===== src/rtl/lcd_frame_writer.sv =====
// 8080-style LCD frame writer: window setup commands, then one
// RGB565 word per pixel from an upstream coordinate counter.
module lcd_frame_writer #(
    parameter int X_COUNT = 320,
    parameter int Y_COUNT = 240,
    parameter int WR_LOW  = 2,
    parameter int WR_HIGH = 2
) (
    input  logic        clk,
    input  logic        rst,
    input  logic        start,
    input  logic [15:0] pixel_color,
    output logic        counter_clr,
    output logic        pixel_inc,
    output logic        busy,
    output logic        frame_done,
    output logic        lcd_cs_n,
    output logic        lcd_rs,
    output logic        lcd_wr_n,
    output logic [15:0] lcd_data
);

    localparam int PH = WR_LOW + WR_HIGH;
    localparam int PW = $clog2(PH + 1);
    localparam logic [PW-1:0] LAST = PW'(PH - 1);
    localparam logic [PW-1:0] PRE  = PW'(PH - 2);
    localparam logic [PW-1:0] LOW  = PW'(WR_LOW);
    localparam logic [PW-1:0] ONE  = PW'(1);
    localparam logic [16:0] NLAST = 17'(X_COUNT * Y_COUNT - 1);
    localparam logic [15:0] XM = 16'(X_COUNT - 1);
    localparam logic [15:0] YM = 16'(Y_COUNT - 1);

    typedef enum logic [1:0] {IDLE, CMD, PIXEL, DONE} state_t;

    state_t        state;
    logic [PW-1:0] phase;
    logic [3:0]    step;
    logic [16:0]   count;
    logic [15:0]   pix_q;
    logic [15:0]   cmd_word;
    logic          cmd_rs;

    always_comb begin
        cmd_word = '0;
        cmd_rs   = 1'b1;
        case (step)
            4'd0:    begin cmd_word = 16'h002A; cmd_rs = 1'b0; end
            4'd3:    cmd_word = {8'h00, XM[15:8]};
            4'd4:    cmd_word = {8'h00, XM[7:0]};
            4'd5:    begin cmd_word = 16'h002B; cmd_rs = 1'b0; end
            4'd8:    cmd_word = {8'h00, YM[15:8]};
            4'd9:    cmd_word = {8'h00, YM[7:0]};
            4'd10:   begin cmd_word = 16'h002C; cmd_rs = 1'b0; end
            default: cmd_word = '0;
        endcase
    end

    // Bus pins decode straight from registered state so reset clears them at once.
    // The first pixel cycle drives the live colour; later cycles show the capture.
    always_comb begin
        lcd_wr_n = 1'b1;
        lcd_rs   = 1'b1;
        lcd_data = '0;
        if (state == CMD) begin
            lcd_wr_n = !(phase < LOW);
            lcd_rs   = cmd_rs;
            lcd_data = cmd_word;
        end else if (state == PIXEL) begin
            lcd_wr_n = !(phase < LOW);
            lcd_data = (phase == '0) ? pixel_color : pix_q;
        end
    end

    always_ff @(posedge clk or posedge rst) begin
        if (rst) begin
            state       <= IDLE;
            phase       <= '0;
            step        <= '0;
            count       <= '0;
            pix_q       <= '0;
            busy        <= 1'b0;
            lcd_cs_n    <= 1'b1;
            counter_clr <= 1'b0;
            pixel_inc   <= 1'b0;
            frame_done  <= 1'b0;
        end else begin
            counter_clr <= 1'b0;
            pixel_inc   <= 1'b0;
            frame_done  <= 1'b0;
            case (state)
                IDLE: begin
                    if (start) begin
                        state       <= CMD;
                        busy        <= 1'b1;
                        lcd_cs_n    <= 1'b0;
                        counter_clr <= 1'b1;
                        step        <= '0;
                        phase       <= '0;
                    end
                end
                CMD: begin
                    if (phase == LAST) begin
                        phase <= '0;
                        if (step == 4'd10) begin
                            state <= PIXEL;
                            step  <= '0;
                            count <= '0;
                        end else begin
                            step <= step + 4'd1;
                        end
                    end else begin
                        phase <= phase + ONE;
                    end
                end
                PIXEL: begin
                    if (phase == '0) pix_q <= pixel_color;
                    pixel_inc <= (phase == PRE);
                    if (phase == LAST) begin
                        phase <= '0;
                        if (count == NLAST) begin
                            state      <= DONE;
                            count      <= '0;
                            busy       <= 1'b0;
                            lcd_cs_n   <= 1'b1;
                            frame_done <= 1'b1;
                        end else begin
                            count <= count + 17'd1;
                        end
                    end else begin
                        phase <= phase + ONE;
                    end
                end
                DONE: state <= IDLE;
                default: state <= IDLE;
            endcase
        end
    end

endmodule


===== config.mk =====
export PLATFORM = ihp-sg13g2
export DESIGN_NAME = lcd_frame_writer
export DESIGN_NICKNAME = d
export VERILOG_FILES = /design/src/rtl/lcd_frame_writer.sv
export SDC_FILE = /design/constraint.sdc
export NUM_CORES = 1
export LEC_CHECK = 0
export BUFFER_PORTS_ARGS = -buffer_cell sg13g2_buf_2
export CAP_MARGIN = 10
export CORE_ASPECT_RATIO = 1.2
export CORE_UTILIZATION = 35
export CTS_CLUSTER_SIZE = 5
export DETAILED_ROUTE_END_ITERATION = 10
export GPL_TIMING_DRIVEN = 0
export PLACE_DENSITY = 0.53
export SETUP_SLACK_MARGIN = 0.02
export SLEW_MARGIN = 20
export SYNTH_ARGS = -nofsm -noshare
export SYNTH_HDL_FRONTEND = slang
export SYNTH_SLANG_ARGS = --single-unit

===== constraint.sdc =====
create_clock -name clk -period 1.3 [get_ports clk]
set_input_delay 0.26 -clock clk [delete_from_list [all_inputs] [get_ports clk]]
set_output_delay 0.26 -clock clk [all_outputs]
set_load 0.1 [all_outputs]

==> reports/metrics.yaml, run 1 <==
cts.path.max_buffers: 2
grt_use_metal4: 0
dp_slack_ns: -0.2939
start_util: 0.3605
dr.pass1.iters: 4
hold_violations: 0
postLayoutCoreUtil: 0.5012
timing.hold.ws_ns: 0.2162
portBuffers: 41
pwr-share-comb: 0.508
cts-buffers-inserted: 9
num_vias: 2372
dieArea_sq_mm: 0.02306
yosysSeqAreaShare: 0.4827
total_power_mw: 6.082
ant_nets: 0
core_area_sq_mm: 0.01323
synthMuxAreaShare: 0.08749
dp.cells: 355
cts-root-buf: "buf_4"
synth_comb_area_leader: "simple AND/OR/NAND/NOR gates"
fmax_mhz: 675.6
drv_slew: 0
max_stage_delay_ns: 0.21
grt_usage: 0.06249
metal3_usage: 0.09953
rsz0062_at_grt: "true"
violations: "setup timing"
cp-end-kind: "primary output"
taps: 0
drv_fanout: 0
rows: 33
swShare: 0.3456
cp_top_family: "buffers and inverters"
synthFlopType: "dfrbpq_1"
synth_nets: 313
cts_tree: "done"
power_frac_seq: 0.387
ys_types: 29
power_density_mw_per_mm2: 917.1
first_global_vias: 2454
p_sw_mw: 2.102
synth_simple_gate_area_frac: 0.2275
die_w_um: 141.6
die_y_um: 162.9
placed_area_sq_mm: 0.005441
slew_headroom: 0.9003
path_class: "reg2out"
status: "finished with violations"
postSynthAreaPerCell_sq_um: 16.22
final_nets: 422
final_cells: 407
worstSetupStartpointType: "register"
critPathMaxFanout: 7
use_metal2: 0.1565
clock-sinks: 47
crit_required_ns: 1.04
totalWireLength_um: 9971
gp_congestion: 0.5145
drc: 0
ys_seq_elements: 47
insertedDiodeCount: 0
antenna_found_initial: 0
syn_inst: 294
fin_area_sq_mm: 0.006632
avgRoutedWirePerCell_um: 24.50
worst_path_most_repeated_cell: "buf_8"
syn_to_final_growth_pct: 39.03
dp_hpwl_um: 7024
finalClockSkew_ns: 0.006630
path_cells: "nor3_2 -> buf_8 -> buf_16 -> and2_1 -> a21oi_2 -> o21ai_1 -> buf_8"
leakagePower_nw: 468.2
internal_power_mw: 3.980
hp-class: "in2reg"
syn-cell-area_sq_mm: 0.004770
drive_above_1_share: 0.3317
drt_iter0_markers: 117
cap_violations: 0
num_io_pins: 42
power_frac_clock: 0.105
setup_ws_ns: -0.1801
clkSlewWorstSetupHoldPaths_ns: 0.05
h-tree-depth: 3
clk_latency_ns: 0.24
yosysWarnings: 1
grt_pass1_wl_um: 15900
critPathBufInv: 3
tightest_slew_ns: 0.2499
slowest_stage: "dfrbpq_2"
fillers: 761
top_usage_layer: "Metal2"
grt-ovfl-total: 0
grt_max_degree: 9
vias_per_cell: 5.828
synth_compound_area_frac: 0.1312
synth_xor_area_frac: 0.03043
period_share: 1.139
peakVddDrop_v: 0.008893
tns_ns: -2.139
worstPathArrival_ns: 1.22
final.min_clock_period_ns: 1.480
finalSetupViolCount: 16
flip-flops by register name, indices dropped and copies added, names as in the netlist:
name,cells
busy,1
count,17
counter_clr,1
frame_done,1
lcd_cs_n,1
phase,3
pix_q,16
pixel_inc,1
state,2
step,4
layout by cell type (no fill, tap or decap), types with 5 or more instances in the layout:
cell,synthesis,layout
buf_8,0,31
dfrbpq_2,0,9
and2_1,9,9
nand2_2,2,12
nand3_1,10,10
nor3_1,9,8
buf_1,10,41
mux2_1,23,23
a21oi_1,26,16
nor3_2,4,5
nor2_1,18,16
buf_4,1,15
buf_16,0,6
a21o_1,6,6
inv_1,13,10
dfrbpq_1,47,38
o21ai_1,33,33
a21oi_2,0,10
nand2_1,37,27
nand2b_1,7,6
buf_2,4,34
xor2_1,8,8
logic make-up after synthesis:
family | Yosys count
mux | 23
simple gates | 120
buf+inv | 28
compound gates | 66
flops | 47
xor+xnor | 10
power by group through the flow:
stage	registers (mW)	clock network [mW]	logic, mW
after floorplan	2.38	0	1.65
after global placement	2.37	0	2.08
after detailed placement	2.37	0	2.14
after CTS	2.34	0.661	3.01
after global routing	2.37	0.729	3.26
final	2.35	0.636	3.09
worst reg2reg max path: cells and delay by family (launching register included):
| kind | cells | stage delay [ns] |
|---|---|---|
| buffers and inverters | 3 | 0.33 |
| flip-flops | 1 | 0.19 |
| multiplexers | 1 | 0.11 |
| AND/OR/NAND/NOR | 4 | 0.46 |
worst paths after layout:
check                                       end                  from  cells after the start  slack [ns]
min in group asynchronous   step[1]$_DFFE_PP0P_                   rst                      3        0.43
min                        pix_q[6]$_DFFE_PP0P_        pixel_color[6]                      2        0.22
max                                 lcd_data[5]  phase[2]$_DFFE_PP0P_                      7       -0.18
max in group asynchronous  phase[2]$_DFFE_PP0P_                   rst                      4        0.54
max reg2reg                count[2]$_DFFE_PP0P_   step[3]$_DFFE_PP0P_                      8        0.11
min reg2reg                 pixel_inc$_DFF_PP0_  phase[2]$_DFFE_PP0P_                      1        0.29
synth_stat cells, types with 7 or more instances:
library cell | count | area share
nor2_1 | 18 | 0.027
nand3_1 | 10 | 0.019
inv_1 | 13 | 0.015
and2_1 | 9 | 0.017
mux2_1 | 23 | 0.087
nor3_1 | 9 | 0.017
xor2_1 | 8 | 0.024
nand2b_1 | 7 | 0.013
dfrbpq_1 | 47 | 0.48
a21oi_1 | 26 | 0.049
buf_1 | 10 | 0.015
nand2_1 | 37 | 0.056
o21ai_1 | 33 | 0.063
area by class of cell:
type	instances	area, sq um	area share
buffer	14	257.6	0.03885
clock buffer	14	166.9	0.02517
clock inverter	1	5.443	0.0008208
inverter	13	88.91	0.01341
multi-input combinational	219	2391	0.3606
sequential	47	2319	0.3497
timing repair buffer	99	1403	0.2115
metal layers:
metal	share of wire	vias to the layer above	routed length, um
Metal5	0	-	0
Metal3	0.45	15	4472
Metal4	0.0039	0	39
Metal1	-	1273	-
Metal2	0.55	1084	5459
what timing repair did:
item | 4_1_cts | 5_1_grt
gates cloned | 0 | 0
resized for setup | 88 | 23
pin swaps | 30 | 28
hold buffers | 0 | 0
setup endpoints to repair | 47 | 43
setup buffers | 28 | 16
Power figures use the tool's default switching activity.
==> run 2: changes to the inputs <==
Settings changed: CTS_BUF_LIST set to sg13g2_buf_4, PLACE_DENSITY 0.53 to 0.66.
==> reports/metrics.yaml, run 2 (same netlist as run 1, synthesis figures left out) <==
reg.largest.list: "count x17, pix_q x16, step x4"
dr.pass1.iters: 4
final_common_cell: "buf_1"
core_area_sq_mm: 0.01323
taps: 0
cap_violations: 0
fmax_mhz: 686.3
die_y_um: 162.9
hp-class: "in2reg"
critPathLaunch: "phase[1]$_DFFE_PP0P_"
dp.cells: 355
total_power_mw: 6.002
gp_congestion: 0.5182
rrSetupSlack_ns: 0.07
top_register: "count"
dp_slack_ns: -0.2858
power_density_mw_per_mm2: 907.2
violations: "setup timing"
final_cell_mix: "43 x buf_1, 39 x dfrbpq_1, 34 x buf_8, 33 x o21ai_1, 32 x buf_2"
grt_pass1_wl_um: 16160
setup_ws_ns: -0.1571
clkSlewWorstSetupHoldPaths_ns: 0.05
crit_required_ns: 1.04
drv_slew: 0
grt_max_degree: 9
antenna_found_initial: 0
start_util: 0.3605
ant_nets: 0
critPathMaxFanout: 7
syn_to_final_growth_pct: 38.68
hold_violations: 0
timing.hold.ws_ns: 0.2162
path_class: "reg2out"
totalWireLength_um: 10410
worstSetupStartpointType: "register"
first_global_vias: 2429
cp-end-kind: "primary output"
cts-buffers-inserted: 9
finalSetupViolCount: 16
final.min_clock_period_ns: 1.457
peakVddDrop_v: 0.01041
min_delay_path_depth: 2
drv_fanout: 0
dp_hpwl_um: 7293
largest_reg_flops: 17
num_io_pins: 42
regToRegStartpoint: "step[2]$_DFFE_PP0P_"
r2r-end: "count[14]$_DFFE_PP0P_"
status: "finished with violations"
num_vias: 2472
period_share: 1.121
drt_iter0_markers: 193
cts_tree: "done"
hold_buffers: 0
die_w_um: 141.6
insertedDiodeCount: 0
metal2Wirelength_um: 5722
avgRoutedWirePerCell_um: 25.44
final_nets: 425
h-tree-depth: 3
finalClockSkew_ns: 0.01062
fillers: 743
grt-ovfl-total: 0
postLayoutCoreUtil: 0.4999
r2r_cells: 8
vias_per_cell: 6.044
grt_usage: 0.06262
drive_above_1_share: 0.3350
drc: 0
dieArea_sq_mm: 0.02306
rsz0062_at_grt: "true"
routed-wl-metal3_um: 4143
tightest_slew_ns: 0.2590
leakagePower_nw: 470.8
cts-root-buf: "buf_4"
dr_wl_metal4_um: 540
portBuffers: 41
slew_headroom: 0.8967
min_to: "pix_q[5]$_DFFE_PP0P_"
cts.path.max_buffers: 2
worstPathArrival_ns: 1.20
final_cells: 409
clock-sinks: 47
clk_latency_ns: 0.24
rows: 33
hold_start: "pixel_color[5]"
run 2: changes by cell type in the layout (fill, tap and decap cells not counted), sizes merged:
cell | previous run | this run
inv | 14 | 18
buf | 127 | 125
run 2: final cells by class:
class	instances	area (sq um)	area share
multi-input combinational	219	2420	0.3659
sequential	47	2317	0.3502
timing repair buffer	102	1354	0.2046
buffer	14	275.8	0.04169
clock buffer	9	130.6	0.01975
inverter	13	90.72	0.01371
clock inverter	5	27.22	0.004114
run 2: per-layer routing:
layer	track usage	share of wire	vias up
Metal2	0.1670	0.55	1113
Metal1	-	-	1276
Metal4	0.002205	0.052	0
Metal5	0	0	-
Metal3	0.09023	0.40	83
run 2: worst max path at each step:
stage	to	slack (ns)	cells past startpoint
floorplan	lcd_data[2]	-0.38	4
CTS	lcd_data[2]	-0.16	7
global route	lcd_data[2]	-0.24	7
global placement	lcd_data[2]	-0.1	5
detailed placement	lcd_data[2]	-0.29	8
finish	lcd_data[7]	-0.16	6
run 2: per-stage QoR:
step	setup TNS, ns	instance area, sq um
after floorplan	-1.831	4924
after global placement	-1.012	5296
after detailed placement	-5.556	5441
after CTS	-1.648	6323
after global routing	-3.297	6615
final	-1.730	6615
run 2: timing repair:
action | CTS | global route
pin swaps | 23 | 36
gates resized for setup | 84 | 27
setup endpoints to repair | 45 | 39
hold endpoints to repair | 0 | 0
setup buffers | 23 | 20
run 2: worst max-delay path, stage by stage, from the launching register on:
cell and delay, ns:
dfrbpq_2 0.21, nor3_2 0.14, buf_8 0.13, buf_1 0.08, mux2_1 0.16, a21o_1 0.13, buf_8 0.11
run 2: where the power goes:
group	internal, mW	total [mW]	switching, mW
Sequential	2.24	2.36	0.119
Clock	0.267	0.603	0.336
Combinational	1.35	3.04	1.69
Total	3.86	6.00	2.14
